--- config.mk ---
export PLATFORM = asap7
export DESIGN_NAME = cell_write_scheduler
export DESIGN_NICKNAME = d
export VERILOG_FILES = /design/src/rtl/cell_write_scheduler.sv
export SDC_FILE = /design/constraint.sdc
export NUM_CORES = 1
export LEC_CHECK = 0
export ABC_CLOCK_PERIOD_IN_PS = 210
export BUFFER_PORTS_ARGS = -buffer_cell BUFx2_ASAP7_75t_R
export CAP_MARGIN = 20
export CELL_PAD_IN_SITES_DETAIL_PLACEMENT = 1
export CELL_PAD_IN_SITES_GLOBAL_PLACEMENT = 1
export CORE_MARGIN = 1.2
export CORE_UTILIZATION = 32
export CORNER = BC
export DETAILED_ROUTE_END_ITERATION = 12
export PLACE_DENSITY = 0.78
export SLEW_MARGIN = 20
export SYNTH_ARGS = -nofsm -noshare
export SYNTH_HDL_FRONTEND = slang
export SYNTH_SLANG_ARGS = --single-unit
--- constraint.sdc ---
# times in ps, capacitances in fF
create_clock -name vclock -period 210 [get_ports vclock]
set_input_delay 10.5 -clock vclock [delete_from_list [all_inputs] [get_ports vclock]]
set_output_delay 10.5 -clock vclock [all_outputs]
set_load 1 [all_outputs]
--- src/rtl/cell_write_scheduler.sv ---
// Round-robin scheduler merging two cell-write requesters onto the single
// matrix_display write port, with a once-per-frame commit strobe at vblank start.
module cell_write_scheduler #(
  parameter int S_HEIGHT   = 768,
  parameter int WIDTH      = 20,
  parameter int HEIGHT     = 15,
  parameter int B_S_WIDTH  = 10,
  parameter int B_S_HEIGHT = 10,
  parameter int B_WIDTH    = 5,
  parameter int B_HEIGHT   = 4,
  parameter int B_VGA      = 4
) (
  input  logic                  vclock,
  input  logic                  reset,
  input  logic [B_S_WIDTH-1:0]  hcount,
  input  logic [B_S_HEIGHT-1:0] vcount,
  input  logic                  a_req,
  input  logic [B_WIDTH-1:0]    a_x,
  input  logic [B_HEIGHT-1:0]   a_y,
  input  logic [3*B_VGA-1:0]    a_rgb,
  output logic                  a_ack,
  input  logic                  b_req,
  input  logic [B_WIDTH-1:0]    b_x,
  input  logic [B_HEIGHT-1:0]   b_y,
  input  logic [3*B_VGA-1:0]    b_rgb,
  output logic                  b_ack,
  output logic [B_WIDTH-1:0]    cell_x,
  output logic [B_HEIGHT-1:0]   cell_y,
  output logic [3*B_VGA-1:0]    cell_rgb,
  output logic                  cell_en,
  output logic                  update,
  output logic                  range_err
);

  typedef enum logic [1:0] {ACCEPT, COMMIT, BLANK} state_t;

  localparam logic [B_S_HEIGHT-1:0] VBLANK_LINE = B_S_HEIGHT'(S_HEIGHT);
  localparam logic [B_WIDTH-1:0]    X_LIMIT     = B_WIDTH'(WIDTH);
  localparam logic [B_HEIGHT-1:0]   Y_LIMIT     = B_HEIGHT'(HEIGHT);

  state_t                state, state_n;
  logic                  dirty, dirty_n;
  logic                  rr_last, rr_last_n;   // 1: port B was granted last
  logic                  a_ack_n, b_ack_n, cell_en_n, update_n, range_err_n;
  logic [B_WIDTH-1:0]    cell_x_n;
  logic [B_HEIGHT-1:0]   cell_y_n;
  logic [3*B_VGA-1:0]    cell_rgb_n;

  logic                  vblank_start, frame_start, grant_ok;
  logic                  a_ok, b_ok, pick_a, pick_b;
  logic [B_WIDTH-1:0]    g_x;
  logic [B_HEIGHT-1:0]   g_y;
  logic [3*B_VGA-1:0]    g_rgb;

  assign vblank_start = (vcount == VBLANK_LINE) && (hcount == '0);
  assign frame_start  = (vcount == '0) && (hcount == '0);

  // NOTE: every signal assigned below gets a default first, so no path leaves one unassigned (no latches).
  always_comb begin
    state_n     = state;
    dirty_n     = dirty;
    rr_last_n   = rr_last;
    a_ack_n     = 1'b0;
    b_ack_n     = 1'b0;
    cell_en_n   = 1'b0;
    update_n    = 1'b0;
    range_err_n = range_err;
    cell_x_n    = cell_x;
    cell_y_n    = cell_y;
    cell_rgb_n  = cell_rgb;
    grant_ok    = 1'b0;

    case (state)
      ACCEPT: begin
        if (vblank_start) begin
          if (dirty) begin
            state_n  = COMMIT;
            update_n = 1'b1;
          end else begin
            state_n  = BLANK;
          end
        end else begin
          grant_ok = 1'b1;
        end
      end
      COMMIT: begin
        dirty_n = 1'b0;
        state_n = BLANK;
      end
      BLANK: begin
        grant_ok = 1'b1;
        if (frame_start) state_n = ACCEPT;
      end
      default: state_n = ACCEPT;
    endcase

    // A port acked last cycle sits out one cycle so a late-dropped req is not written twice.
    a_ok   = grant_ok && a_req && !a_ack;
    b_ok   = grant_ok && b_req && !b_ack;
    pick_a = a_ok && (!b_ok || rr_last);
    pick_b = b_ok && !pick_a;

    g_x   = pick_a ? a_x   : b_x;
    g_y   = pick_a ? a_y   : b_y;
    g_rgb = pick_a ? a_rgb : b_rgb;

    if (pick_a || pick_b) begin
      a_ack_n   = pick_a;
      b_ack_n   = pick_b;
      rr_last_n = pick_b;
      if ((g_x < X_LIMIT) && (g_y < Y_LIMIT)) begin
        cell_en_n  = 1'b1;
        cell_x_n   = g_x;
        cell_y_n   = g_y;
        cell_rgb_n = g_rgb;
        dirty_n    = 1'b1;
      end else begin
        range_err_n = 1'b1;
      end
    end
  end

  // NOTE: sequential state uses non-blocking assignments so all registers update from pre-edge values.
  always_ff @(posedge vclock or posedge reset) begin
    if (reset) begin
      state     <= ACCEPT;
      dirty     <= 1'b0;
      rr_last   <= 1'b1;
      a_ack     <= 1'b0;
      b_ack     <= 1'b0;
      cell_en   <= 1'b0;
      update    <= 1'b0;
      range_err <= 1'b0;
      cell_x    <= '0;
      cell_y    <= '0;
      cell_rgb  <= '0;
    end else begin
      state     <= state_n;
      dirty     <= dirty_n;
      rr_last   <= rr_last_n;
      a_ack     <= a_ack_n;
      b_ack     <= b_ack_n;
      cell_en   <= cell_en_n;
      update    <= update_n;
      range_err <= range_err_n;
      cell_x    <= cell_x_n;
      cell_y    <= cell_y_n;
      cell_rgb  <= cell_rgb_n;
    end
  end

endmodule

--- asap7_excerpts/config.mk ---
# Some lines of asap7/config.mk
# The design's config.mk overrides what is set with ?=.
export DONT_USE_CELLS          = *x1p*_ASAP7* *xp*_ASAP7*
export DONT_USE_CELLS          += SDF* ICG*
export IO_PLACER_H             ?= M4
export IO_PLACER_V             ?= M5
export MIN_ROUTING_LAYER       ?= M2
export MIN_CLK_ROUTING_LAYER   ?= M4
export MAX_ROUTING_LAYER       ?= M7
--- asap7_excerpts/tech.lef ---
# Some lines of asap7/lef/asap7_tech_1x_201209.lef
LAYER M2
  TYPE ROUTING ;
  DIRECTION HORIZONTAL ;
  WIDTH 0.018 ;
  PITCH 0.045 0.036 ;
END M2
LAYER M3
  TYPE ROUTING ;
  DIRECTION VERTICAL ;
  PITCH 0.036 ;
  WIDTH 0.018 ;
END M3
LAYER M4
  TYPE ROUTING ;
  DIRECTION HORIZONTAL ;
  PITCH 0.048 ;
  WIDTH 0.024 ;
END M4
LAYER M5
  TYPE ROUTING ;
  DIRECTION VERTICAL ;
  PITCH 0.048 ;
  WIDTH 0.024 ;
END M5
LAYER M6
  TYPE ROUTING ;
  DIRECTION HORIZONTAL ;
  PITCH 0.064 ;
  WIDTH 0.032 ;
END M6
LAYER M7
  TYPE ROUTING ;
  DIRECTION VERTICAL ;
  PITCH 0.064 ;
  WIDTH 0.032 ;
  TYPE ROUTING ;
  DIRECTION VERTICAL ;
END M7
# Some lines of asap7/lef/asap7sc7p5t_28_R_1x_220121a.lef
SITE asap7sc7p5t
  CLASS CORE ;
  SIZE 0.054 BY 0.270 ;
END asap7sc7p5t
--- asap7_excerpts/setRC.tcl ---
# Some lines of asap7/setRC.tcl
# Resistance in kohm and capacitance in fF, per um of wire. Final timing uses extracted values instead.
set_layer_rc -layer M2 -resistance 4.62311E-02 -capacitance 1.84542E-01
set_layer_rc -layer M3 -resistance 3.63251E-02 -capacitance 1.53955E-01
set_layer_rc -layer M4 -resistance 2.03083E-02 -capacitance 1.89434E-01
set_layer_rc -layer M5 -resistance 1.93005E-02 -capacitance 1.71593E-01
set_layer_rc -layer M6 -resistance 1.18619E-02 -capacitance 1.76146E-01
set_layer_rc -layer M7 -resistance 1.25311E-02 -capacitance 1.47030E-01
set_wire_rc -signal -resistance 3.23151E-02 -capacitance 1.73323E-01
set_wire_rc -clock -resistance 5.13971E-02 -capacitance 1.44549E-01
--- asap7_excerpts/cells.lib ---
/* Excerpt of the cell library that the flow read, with its values unchanged. It holds, for a
   selection of cell families, the type with the most total area after synthesis of the first run.
   Some cells of the worst setup path after synthesis of the first run are included. Delay tables
   are given for some arcs of that path, cut to the rows and columns near its slews and loads. The
   other tables are samples, cut to their first index points. All files have the units and
   conditions of the first. Other cells, attributes and tables are omitted. */
/* asap7/lib/NLDM/asap7sc7p5t_AO_RVT_FF_nldm_211120.lib.gz */
library (asap7sc7p5t_AO_RVT_FF_nldm_211120) {
  delay_model : table_lookup;
  capacitive_load_unit (1,ff);
  leakage_power_unit : "1pW";
  time_unit : "1ps";
  voltage_unit : "1V";
  nom_temperature : 0;
  nom_voltage : 0.77;
  operating_conditions (PVT_0P77V_0C) {
    process : 1;
    temperature : 0;
    voltage : 0.77;
  }
  power_lut_template (power_template_7x7_x1) {
    variable_1 : input_transition_time;
    variable_2 : total_output_net_capacitance;
  }
  cell (AOI21x1_ASAP7_75t_R) {
    area : 0.11664;
    leakage_power () {
      value : 80.7926;
    }
    pin (Y) {
      direction : output;
      function : "(!A1 * !B) + (!A2 * !B)";
      internal_power () {
        related_pin : "B";
        when : "(!A1 * !A2)";
        rise_power (power_template_7x7_x1) {
          index_1 ("5, 10, 20");
          index_2 ("0.36, 0.72, 1.44");
          values ( \
            "0.3248, 0.329582, 0.334552", \
            "0.319334, 0.321987, 0.326667", \
            "0.323579, 0.324528, 0.326231" \
          );
        }
      }
    }
    pin (A1) {
      direction : input;
      capacitance : 1.23979;
      rise_capacitance : 1.22328;
      fall_capacitance : 1.23979;
    }
    pin (A2) {
      direction : input;
      capacitance : 1.08977;
      rise_capacitance : 1.08884;
      fall_capacitance : 1.08977;
    }
    pin (B) {
      direction : input;
      capacitance : 1.24162;
      rise_capacitance : 1.24162;
      fall_capacitance : 1.23913;
    }
  }
}
/* asap7/lib/NLDM/asap7sc7p5t_INVBUF_RVT_FF_nldm_220122.lib.gz */
library (asap7sc7p5t_INVBUF_RVT_FF_nldm_211120) {
  lu_table_template (delay_template_7x7_x1) {
    variable_1 : input_net_transition;
    variable_2 : total_output_net_capacitance;
  }
  cell (BUFx3_ASAP7_75t_R) {
    area : 0.08748;
    pin (Y) {
      direction : output;
      function : "A";
      timing () {
        related_pin : "A";
        timing_sense : positive_unate;
        timing_type : combinational;
        cell_fall (delay_template_7x7_x1) {
          index_1 ("5, 10, 20");
          index_2 ("1.44, 2.88, 5.76, 11.52");
          values ( \
            "12.1753, 13.7857, 16.5021, 21.2998", \
            "13.7892, 15.4008, 18.1104, 22.91", \
            "16.8735, 18.4813, 21.196, 26.0084" \
          );
        }
      }
    }
    pin (A) {
      direction : input;
      capacitance : 0.693513;
      rise_capacitance : 0.693366;
      fall_capacitance : 0.693513;
    }
  }
}
/* asap7/lib/NLDM/asap7sc7p5t_OA_RVT_FF_nldm_211120.lib.gz */
library (asap7sc7p5t_OA_RVT_FF_nldm_211120) {
  lu_table_template (delay_template_7x7_x1) {
    variable_1 : input_net_transition;
    variable_2 : total_output_net_capacitance;
  }
  cell (OA211x2_ASAP7_75t_R) {
    area : 0.11664;
    leakage_power () {
      value : 109.87;
    }
    pin (Y) {
      direction : output;
      function : "(A1 * B * C) + (A2 * B * C)";
    }
    pin (A1) {
      direction : input;
      capacitance : 0.541166;
      rise_capacitance : 0.536639;
      fall_capacitance : 0.541166;
    }
    pin (A2) {
      direction : input;
      capacitance : 0.570419;
      rise_capacitance : 0.570067;
      fall_capacitance : 0.570419;
    }
    pin (B) {
      direction : input;
      capacitance : 0.437017;
      rise_capacitance : 0.437017;
      fall_capacitance : 0.430291;
    }
    pin (C) {
      direction : input;
      capacitance : 0.447261;
      rise_capacitance : 0.447261;
      fall_capacitance : 0.439142;
    }
  }
  cell (OAI21x1_ASAP7_75t_R) {
    area : 0.11664;
    pin (Y) {
      direction : output;
      function : "(!A1 * !A2) + (!B)";
      timing () {
        related_pin : "A2";
        timing_sense : negative_unate;
        timing_type : combinational;
        cell_rise (delay_template_7x7_x1) {
          index_1 ("10, 20, 40, 80");
          index_2 ("5.76, 11.52");
          values ( \
            "21.754, 36.3768", \
            "24.1873, 38.8103", \
            "28.794, 43.4584", \
            "36.0986, 52.9224" \
          );
        }
      }
    }
    pin (A1) {
      direction : input;
      capacitance : 1.23921;
      rise_capacitance : 1.23921;
      fall_capacitance : 1.22492;
    }
    pin (A2) {
      direction : input;
      capacitance : 1.07892;
      rise_capacitance : 1.07761;
      fall_capacitance : 1.07892;
    }
    pin (B) {
      direction : input;
      capacitance : 1.37889;
      rise_capacitance : 1.37827;
      fall_capacitance : 1.37889;
    }
  }
}
/* asap7/lib/NLDM/asap7sc7p5t_SIMPLE_RVT_FF_nldm_211120.lib.gz */
library (asap7sc7p5t_SIMPLE_RVT_FF_nldm_250407) {
  lu_table_template (delay_template_7x7) {
    variable_1 : input_net_transition;
    variable_2 : total_output_net_capacitance;
  }
  cell (OR4x1_ASAP7_75t_R) {
    area : 0.10206;
    pin (Y) {
      direction : output;
      function : "(A) + (B) + (C) + (D)";
      timing () {
        related_pin : "A";
        timing_sense : positive_unate;
        timing_type : combinational;
        cell_fall (delay_template_7x7) {
          index_1 ("10, 20");
          index_2 ("1.44, 2.88, 5.76");
          values ( \
            "25.6279, 30.3266, 38.2458", \
            "28.3186, 33.0125, 40.9382" \
          );
        }
      }
    }
    pin (A) {
      direction : input;
      capacitance : 0.65693;
      rise_capacitance : 0.65693;
      fall_capacitance : 0.65538;
    }
    pin (B) {
      direction : input;
      capacitance : 0.613645;
      rise_capacitance : 0.602144;
      fall_capacitance : 0.613645;
    }
    pin (C) {
      direction : input;
      capacitance : 0.612334;
      rise_capacitance : 0.599666;
      fall_capacitance : 0.612334;
    }
    pin (D) {
      direction : input;
      capacitance : 0.630443;
      rise_capacitance : 0.61667;
      fall_capacitance : 0.630443;
    }
  }
}
/* asap7/lib/NLDM/asap7sc7p5t_SEQ_RVT_FF_nldm_220123.lib */
library (asap7sc7p5t_SEQ_RVT_FF_nldm_220123) {
  lu_table_template (delay_template_7x7) {
    variable_1 : input_net_transition;
    variable_2 : total_output_net_capacitance;
  }
  power_lut_template (passive_power_template_7x1) {
    variable_1 : input_transition_time;
  }
  cell (DFFASRHQNx1_ASAP7_75t_R) {
    area : 0.37908;
    leakage_power () {
      value : 190.671;
    }
    pin (QN) {
      direction : output;
      function : "IQN";
      timing () {
        related_pin : "CLK";
        timing_sense : non_unate;
        timing_type : rising_edge;
        cell_rise (delay_template_7x7) {
          index_1 ("5, 10");
          index_2 ("1.44, 2.88, 5.76");
          values ( \
            "40.4758, 46.3054, 55.9834", \
            "42.001, 47.8334, 57.5094" \
          );
        }
      }
    }
    pin (CLK) {
      direction : input;
      capacitance : 0.503152;
      rise_capacitance : 0.503152;
      fall_capacitance : 0.502958;
      internal_power () {
        when : "(!D * !RESETN * !SETN * !QN)";
        rise_power (passive_power_template_7x1) {
          index_1 ("5, 10, 20");
          values ( \
            "0.3345, 0.32966, 0.324972" \
          );
        }
      }
    }
    pin (D) {
      direction : input;
      capacitance : 0.623429;
      rise_capacitance : 0.623429;
      fall_capacitance : 0.620511;
    }
    pin (RESETN) {
      direction : input;
      capacitance : 0.802909;
      rise_capacitance : 0.802909;
      fall_capacitance : 0.800303;
    }
    pin (SETN) {
      direction : input;
      capacitance : 1.16446;
      rise_capacitance : 1.16211;
      fall_capacitance : 1.16446;
    }
    ff (IQN,IQNN) {
      clear : "!SETN";
      clocked_on : "CLK";
      next_state : "!D";
      preset : "!RESETN";
    }
  }
}
## After elaboration in Yosys (flattened, before gate mapping)

Cells that the tools add are included.

- Bits in registers: 30
- Output and inout bits: 26
- Logic and storage cells: 59

- Equality and inequality tests: 5
- $lt $le $gt $ge: 2
- Reduce and logical (&&, ||, !) cells: 21
- Bitwise gates (word level): 1
- Muxes and demuxes: 19

Operators with widths:

| cell | number |
|---|---|
| zero test 10 bit | 2 |
| 2-to-1 mux 12 bit | 1 |
| 2-to-1 mux 1 bit | 11 |
| == test 10 bit, second input constant | 1 |
| logical AND 1 bit | 9 |
| 2-to-1 mux 2 bit | 3 |
| one-hot mux 2 bit (3 select lines) | 1 |
| AND reduction 2 bit | 3 |
| < comparator 5 bit, second input constant | 1 |
| 2-to-1 mux 5 bit | 1 |
| zero test 1 bit | 4 |
| < comparator 4 bit, second input constant | 1 |
| 2-to-1 mux 4 bit | 1 |
| inequality test 2 bit, second input constant | 2 |
| == test 2 x 1 -> 1 bit, second input constant | 1 |
| == test 2 bit, second input constant | 1 |
| zero test 2 bit | 1 |
| logical OR 1 bit | 2 |
| one-hot mux 1 bit (2 select lines) | 1 |
| inverter 1 bit | 1 |

## Logic depth before layout (Yosys ltp)

Gate-level depths: netlist of the first run.

- Depth in word-level cells: 14
- Gate-level depth with buffers: 9
- Gate-level depth less buffers: 8

## Worst setup path before layout of the first run

OpenSTA, ideal clock, no wires.

- Path type: reg-to-reg
- Start point: register state[1]
- End point: register cell_x[0]
- Stages on the path, launching flop included: 10
- Period minus slack after synthesis: 233.5 ps
- Required time: 194.8 ps
- Path slack: -23.5 ps
- Library setup time: 15.2 ps
- Arrival time: 218.3 ps
- Path through: DFFASRHQNx1 INVx1 OR4x1 OAI21x1 OR3x1 AO21x2 INVx3 BUFx3 OA211x2 AOI21x1

- Word-level cells in the longest chain between the ends: 11
- Elaborated cells between the ends (all ways): 19

Ends and longest elaborated chain:

| item | line | text |
|---|---|---|
| start: declaration | 41 | `state_t state, state_n;` |
| start signal: assignment | 138 | `state <= state_n;` |
| == test 2 bit or zero test 2 bit (tied branches) | 73 | `case (state)` |
| one-hot mux 1 bit (2 select lines) (*) | 73 |  |
| logical AND 1 bit (2 in series) | 99 | `b_ok = grant_ok && b_req && !b_ack;` |
| zero test 1 bit | 100 | `pick_a = a_ok && (!b_ok \|\| rr_last);` |
| logical OR 1 bit | 100 |  |
| logical AND 1 bit | 100 |  |
| 2-to-1 mux 5 bit, or another cell as far along | 103 | `g_x = pick_a ? a_x : b_x;` |
| < comparator 5 bit, or another cell as far along | 111 | `if ((g_x < X_LIMIT) && (g_y < Y_LIMIT)) begin` |
| logical AND 1 bit or logical OR 1 bit (tied branches) | 111, 107 |  |
| AND reduction 2 bit (no source line) | n/a |  |
| end signal: assignment | 146 | `cell_x <= cell_x_n;` |
| end: declaration | 27 | `output logic [B_WIDTH-1:0] cell_x,` |

Every way passes the cells marked *; elsewhere a longest branch is shown, timed or not.
A chain may end at the register's enable or synchronous reset.

## Worst setup path in the final report of the first run

- Start point: register state[1]
- End point: register cell_rgb[10]

- Word-level cells in the longest chain between the ends: 11
- Elaborated cells between the ends (all ways): 20

Ends and longest elaborated chain:

| item | line | text |
|---|---|---|
| == test 2 bit or zero test 2 bit (tied branches) | 73 |  |
| one-hot mux 1 bit (2 select lines) (*) | 73 |  |
| logical AND 1 bit (2 in series) | 99 |  |
| zero test 1 bit | 100 |  |
| logical OR 1 bit | 100 |  |
| logical AND 1 bit | 100 |  |
| 2-to-1 mux 5 bit, or another cell as far along | 103 |  |
| < comparator 5 bit, or another cell as far along | 111 |  |
| logical AND 1 bit or logical OR 1 bit (tied branches) | 111, 107 |  |
| AND reduction 2 bit (no source line) | n/a |  |
| end signal: assignment | 148 | `cell_rgb <= cell_rgb_n;` |
| end: declaration | 29 | `output logic [3*B_VGA-1:0] cell_rgb,` |

Marks and branches as above.

## Use of the excerpt's cells after synthesis of the first run

Instances and area:

| cell | number | area of all instances (um2) |
|---|---|---|
| DFFASRHQNx1 | 30 | 11.372 |
| AOI21x1 | 21 | 2.449 |
| OA211x2 | 21 | 2.449 |
| OR4x1 | 6 | 0.612 |
| OAI21x1 | 3 | 0.350 |
| BUFx3 | 1 | 0.087 |
| types not in the excerpt (19) | 113 | 7.786 |
| all cells | 195 | 25.107 |

## Slew, load and delay along the worst setup path after synthesis of the first run

OpenSTA, ideal clock, no wires.

- Path type: reg-to-reg
- Launch clock arrival: 0.0 ps

Arcs:

| cell | timing arc | edge in and out | input transition (ps) | load (fF) | cell delay (ps) | output arrival (ps) |
|---|---|---|---|---|---|---|
| DFFASRHQNx1 | CLK to QN | rise to rise | 0.0 | 2.60 | 43.6 | 43.6 |
| INVx1 | A to Y | rise to fall | 25.7 | 1.96 | 12.6 | 56.3 |
| OR4x1 | A to Y | fall to fall | 15.6 | 2.81 | 31.6 | 87.9 |
| OAI21x1 | A2 to Y | fall to rise | 20.4 | 7.28 | 28.1 | 116.0 |
| OR3x1 | A to Y | rise to rise | 47.9 | 1.70 | 19.1 | 135.1 |
| AO21x2 | A1 to Y | rise to rise | 13.1 | 5.28 | 22.6 | 157.7 |
| INVx3 | A to Y | rise to fall | 19.6 | 2.88 | 8.2 | 165.9 |
| BUFx3 | A to Y | fall to fall | 9.6 | 4.30 | 16.6 | 182.5 |
| OA211x2 | B to Y | fall to fall | 10.5 | 1.24 | 26.9 | 209.4 |
| AOI21x1 | B to Y | fall to rise | 10.8 | 0.62 | 9.0 | 218.3 |

- Arrival time: 218.3 ps
- Required time: 194.8 ps
- Path slack: -23.5 ps

==> metrics.txt, run 1 <==
status complete, but fails checks; failing checks setup timing; WP data arrival 241 ps; critical path peak fanout 11; layout cell share with drive strength beyond 1 48.8%; RSZ-0062 raised after global routing true; worst path required time 232 ps; FP Rows 32; CP Class reg -> reg; PortBufs 91; # IOs 92; clock share of power 14.6%; delay-heaviest family, CP compound AO/OA/AOI/OAI gates; Setup WS post-layout -8.78 ps; worst hold path class in -> reg; H-tree levels 2; Slowest Stage Delay on Critical Path 46 ps; core region area 76.0 µm²; Crit. End Element flop; synth unique cells 25; Final Hold Fails 0; clock-pin transition on the worst setup and hold timing paths 21 ps; cell taking the most area after synthesis DFFASRHQNx1; Post-Route WL 711 µm; Starting Density 33.0%; routability cong. 0.579; Pre-Repair DR Iteration Count 4; DR WL/cell 1.67 µm; Avg Cell Area, Syn 0.129 µm²; total power 0.772 mW; crit path launch state[1]; clk buf depth 2; Post-Synthesis Cells 195; root buffer cell BUFx2; Area Growth Syn to Fin 54.8%; clock latency on the worst-skew pair 36 ps; pin count of the biggest net entering global routing 19; via/cell ratio 5.40; Ant. Diodes 0; Die X 11.3 µm; vias in the first global route 2481; gr ovfl total 0; Syn. warnings 1; global-route wire length before repair 1.12 mm; Tightest Pin Transition 81.2 ps; ranking of synthesized cells by area DFFASRHQNx1 (45%), AOI21x1 (9.8%), OA211x2 (9.8%), INVx1 (9.4%), NAND2x1 (8.7%); Net Sw Power 0.271 mW; Leakage 20.0 nW; Post-DP HPWL 556 µm; overall global routing resource usage 7.10%; peak supply drop 0.00374 V; clock tree from TritonCTS done; TritonCTS sink count 30; Internal Power 0.501 mW; max cap viols 0; max-slew violation count 0; Seq pwr share 43.4%; CP Launch Type flop; count leader, synth INVx1; Routed Antenna Nets 0; Tmin final 219 ps; nets@finish 429; Tcrit/Tclk final 104%; Main synth FF type DFFASRHQNx1; vias 2306; FFs w/ async S/R, synth 100%; cells along the critical path INVx1 -> OR4x1 -> OA21x2 -> AO221x1 -> AO21x2 -> INVx4 -> OA211x2 -> AOI21x1; Max-slew headroom 74.6%; #FFs+latches synth 30; Place WS -8.19 ps; Max Freq 4570 MHz; Die ar. 127 µm²; switching fraction of total power 35.1%; register area share after synthesis 45.3%; Max stage delay cell, worst path DFFASRHQNx1; Final Setup Violations 21; synth cell count leaders INVx1 (54), DFFASRHQNx1 (30), NAND2x1 (25); pwr/cell area 19900 nW/µm²; synthesized area 25.1 µm²; Min Hold Slack 1.02 ps; worst r2r src state[1]; combinational share of power 42.0%; clock buffer count from CTS 5; share of the synthesized area in the top cell type 45.3%; DRC 0; buffers and inverters on the worst path 2; Clock Skews 3.39 ps; DR iter-0 viols 31; hold path start b_rgb[4]; Die Y 11.3 µm
-- through the flow --
stage / instances / utilization, % / instance area, µm² / TNS, ps
after floorplan: 224 / - / 26.4 / -420
final: 427 / 51.1 / 38.9 / -114
after global placement: 385 / 47.0 / 35.7 / -100
after detailed placement: 385 / 47.0 / 35.7 / -155
after global routing: 427 / 51.1 / 38.9 / -240
after CTS: 421 / 50.5 / 38.4 / -49.6
-- power groups by stage --
| stage | sequential (mW) | clock [mW] | combinational (mW) |
|---|---|---|---|
| 6_report | 0.335 | 0.113 | 0.324 |
| 5_1_grt | 0.340 | 0.121 | 0.347 |
| 4_1_cts | 0.336 | 0.115 | 0.328 |
| 3_5_place_dp | 0.343 | 0 | 0.311 |
| 3_3_place_gp | 0.342 | 0 | 0.306 |
| 2_1_floorplan | 0.336 | 0 | 0.185 |
-- routing by layer --
| metal | up-vias | wire length [µm] | global-route usage [%] |
|---|---|---|---|
| M7 | - | 0 | 0 |
| M6 | 0 | 0 | 0 |
| M5 | 0 | 82 | 4.76 |
| M4 | 71 | 55 | 2.44 |
| M3 | 140 | 346 | 15.1 |
| M2 | 1161 | 227 | 12.3 |
| M1 | 934 | - | - |
-- cells by family (layout without fill, tap and decap cells) --
logic type	after synthesis	in the layout	share of synthesized area [%]
other	1	30	0.174
buffers and inverters	63	202	12.4
AND/OR/NAND/NOR	47	47	17.4
flip-flops	30	30	45.3
AO/OA/AOI/OAI	54	54	24.7
-- timing repair --
action | CTS | global route
resized for setup | 3 | 0
gates cloned | 2 | 0
setup buffers | 3 | 2
pin swaps | 8 | 2
hold buffers | 24 | 4
hold endpoints to repair | 30 | 5
endpoints found under the setup margin | 21 | 23
-- layout by cell type, fill, tap and decap left out, drive strengths merged --
master | synthesis | final
AND2 | 1 | 1
AO21 | 3 | 3
AO22 | 1 | 1
TIEHI | 1 | 30
AOI21 | 21 | 21
NOR2 | 1 | 1
NAND3 | 1 | 1
OR2 | 1 | 1
NAND2 | 25 | 25
DFFASRHQN | 30 | 30
OA21 | 4 | 4
INV | 55 | 57
OA211 | 21 | 21
AND3 | 3 | 3
OAI21 | 3 | 3
BUF | 8 | 145
OR4 | 7 | 7
AND4 | 5 | 5
AO221 | 1 | 1
OR3 | 3 | 3
-- flip-flops by register name, summed over array words and instances (netlist names), 2 cells and up --
name      count
cell_rgb     12
cell_x        5
cell_y        4
state         2
-- worst paths after layout --
path | to | slack, ps | cells past startpoint
min in group asynchronous | cell_x[3] | 12 | 4
min | cell_rgb[4] | 1 | 4
min reg2reg | range_err | 38 | 1
max | cell_rgb[10] | -9 | 8
max in group asynchronous | rr_last | 134 | 5
max reg2reg | cell_rgb[10] | -9 | 8
-- final cells by class --
class | count | area [µm²]
tap | 64 | 1.87
timing repair inverter | 2 | 0.131
multi-input combinational | 101 | 10.6
inverter | 55 | 2.45
timing repair buffer | 138 | 10.6
sequential | 30 | 11.4
tie | 30 | 1.31
fill | 610 | 37.2
clock buffer | 7 | 0.510
-- worst reg2reg max path: cells and delay by family, from the launching register on --
kind / cells / stage delay (ps)
simple gates: 1 / 18
buf+inv: 2 / 25
compound gates: 5 / 116
flops: 1 / 46
No activity file was read; power rests on OpenSTA's default activity.
==> run 2, diff against run 1 <==
--- a/config.mk
+++ b/config.mk
@@ -11,10 +11,12 @@
 export CELL_PAD_IN_SITES_DETAIL_PLACEMENT = 1
 export CELL_PAD_IN_SITES_GLOBAL_PLACEMENT = 1
 export CORE_MARGIN = 1.2
-export CORE_UTILIZATION = 32
+export CORE_UTILIZATION = 33
 export CORNER = BC
+export CTS_BUF_LIST = BUFx4_ASAP7_75t_R
+export CTS_CLUSTER_SIZE = 25
 export DETAILED_ROUTE_END_ITERATION = 12
-export PLACE_DENSITY = 0.78
+export PLACE_DENSITY = 0.8
 export SLEW_MARGIN = 20
 export SYNTH_ARGS = -nofsm -noshare
 export SYNTH_HDL_FRONTEND = slang
==> run 2 against run 1 <==
The run still ends with setup timing unresolved. Power is 5.6% higher. Clock-buffer cell count stayed put. Flip-flop and latch count stayed put. Utilization is 4.2 points higher. Clock power is 32% higher. Combinational power is 2% higher. Critical path depth stayed put. Sequential share of layout area is 0.83 points lower. Final cell count is 2.8% higher. First-iteration DRC count is 68% higher. Critical endpoint is now cell_rgb[9]. Largest cell class is now buffers.
==> metrics.txt, run 2 (synthesis gave the netlist of run 1 again) <==
status complete, but fails checks; failing checks setup timing; clock latency on the worst-skew pair 40 ps; Area after DPL 35.7 µm²; nets@finish 443; worst path required time 236 ps; global-route wire length before repair 1.19 mm; WP data arrival 242 ps; H-tree levels 2; Largest regs cell_rgb x12, cell_x x5, cell_y x4; worst hold path class in -> reg; Final Setup Violations 22; Max-slew headroom 75.3%; Max Freq 4620 MHz; Ant. Diodes 0; Tmin final 216 ps; Post-Route WL 752 µm; routability cong. 0.572; CP Class reg -> reg; TritonCTS sink count 30; vias in the first global route 2557; CP Launch Type flop; DR iter-0 viols 52; FP Rows 31; Area Growth Syn to Fin 59.3%; # IOs 92; Routed Antenna Nets 0; Post-DP HPWL 557 µm; clk buf depth 2; RSZ-0062 raised after global routing true; critical path peak fanout 11; commonest non-fill, non-tap cell in the layout BUFx2; Net Sw Power 0.275 mW; clock buffer count from CTS 5; Internal Power 0.540 mW; pin count of the biggest net entering global routing 31; Die X 11.1 µm; most frequent cells in the layout BUFx2 (131), INVx1 (54), DFFASRHQNx1 (30), TIEHIx1 (30), NAND2x1 (25); Setup WS post-layout -6.31 ps; Die Y 11.1 µm; Pre-Repair DR Iteration Count 4; pwr/cell area 20400 nW/µm²; Crit. End Element flop; Util after Layout 55.3%; design area 40.0 µm²; clock share of power 18.3%; DRC 0; Leakage 21.0 nW; Starting Density 34.7%; Tcrit/Tclk final 103%; Most flops, register cell_rgb; vias 2398; Tightest Pin Transition 78.9 ps; Seq pwr share 41.3%; root buffer cell BUFx4; switching fraction of total power 33.8%; core region area 72.3 µm²; max FFs per register 12; Min Hold Slack 0.215 ps; layout cell share with drive strength beyond 1 50.7%; peak supply drop 0.00506 V; Clock Skews 1.73 ps; max-slew violation count 0; final setup TNS -96.4 ps; via/cell ratio 5.46; gr ovfl total 0; total power 0.815 mW; PortBufs 91; DR WL/cell 1.71 µm; max cap viols 0; Die ar. 124 µm²; Final Hold Fails 0; overall global routing resource usage 7.63%; clock tree from TritonCTS done; clock-pin transition on the worst setup and hold timing paths 14 ps; combinational share of power 40.4%
run 2: cell count changes in the layout (fill, tap and decap cells not counted):
| cell | change |
|---|---|
| BUFx3 | +3 |
| BUFx2 | +5 |
| BUFx4 | +7 |
| BUFx6f | -1 |
run 2: final timing paths:
| check | from | end | slack [ps] | cells after the start |
|---|---|---|---|---|
| setup / recovery | state[1] | cell_rgb[9] | -6 | 8 |
| hold / removal | b_x[3] | cell_x[3] | 0.2 | 4 |
| setup reg to reg | state[1] | cell_rgb[9] | -6 | 8 |
| hold reg to reg | range_err | range_err | 37 | 1 |
| max in group asynchronous | reset | rr_last | 160 | 4 |
| min in group asynchronous | reset | cell_x[3] | 3 | 4 |
run 2: metal layers:
| metal | vias up | global-route usage, % | wire [µm] |
|---|---|---|---|
| M6 | 0 | 0 | 0 |
| M1 | 962 | - | - |
| M4 | 71 | 2.60 | 58 |
| M3 | 142 | 15.3 | 359 |
| M2 | 1223 | 14.1 | 246 |
| M7 | - | 0 | 0 |
| M5 | 0 | 5.45 | 88 |
run 2: timing repair:
action                                  4_1_cts  5_1_grt
pin swaps                                     5        2
hold buffers                                 40        0
setup buffers                                 4        2
endpoints found under the setup margin       21       23
cloned                                        2        0
resized for setup                             3        0
hold endpoints to repair                     52        0
run 2: cell type report:
type / instances / area (µm²)
tie: 30 / 1.31
fill: 581 / 32.3
multi-input combinational: 101 / 10.6
sequential: 30 / 11.4
inverter: 55 / 2.45
timing repair buffer: 152 / 11.6
timing repair inverter: 2 / 0.131
clock buffer: 7 / 0.714
tap: 62 / 1.81
run 2: worst max-delay path, cell delays in order (launching register included):
cell	delay, ps
DFFASRHQNx1	44
INVx1	11
OR4x1	19
OA21x2	22
AO221x1	24
AO21x2	29
INVx4	12
OA211x2	30
AOI21x1	9
run 2: per-stage QoR:
stage / instances / setup WS, ps
2_1_floorplan: 224 / -21.1
3_3_place_gp: 384 / -5.25
3_5_place_dp: 384 / -9.55
4_1_cts: 437 / -3.17
5_1_grt: 439 / -12.8
6_report: 439 / -6.31
run 2: power by group through the flow:
stage	clock network, mW	logic (mW)	registers (mW)
floorplan	0	0.185	0.336
global placement	0	0.306	0.342
detailed placement	0	0.310	0.343
CTS	0.152	0.333	0.338
global route	0.157	0.351	0.342
finish	0.149	0.329	0.337
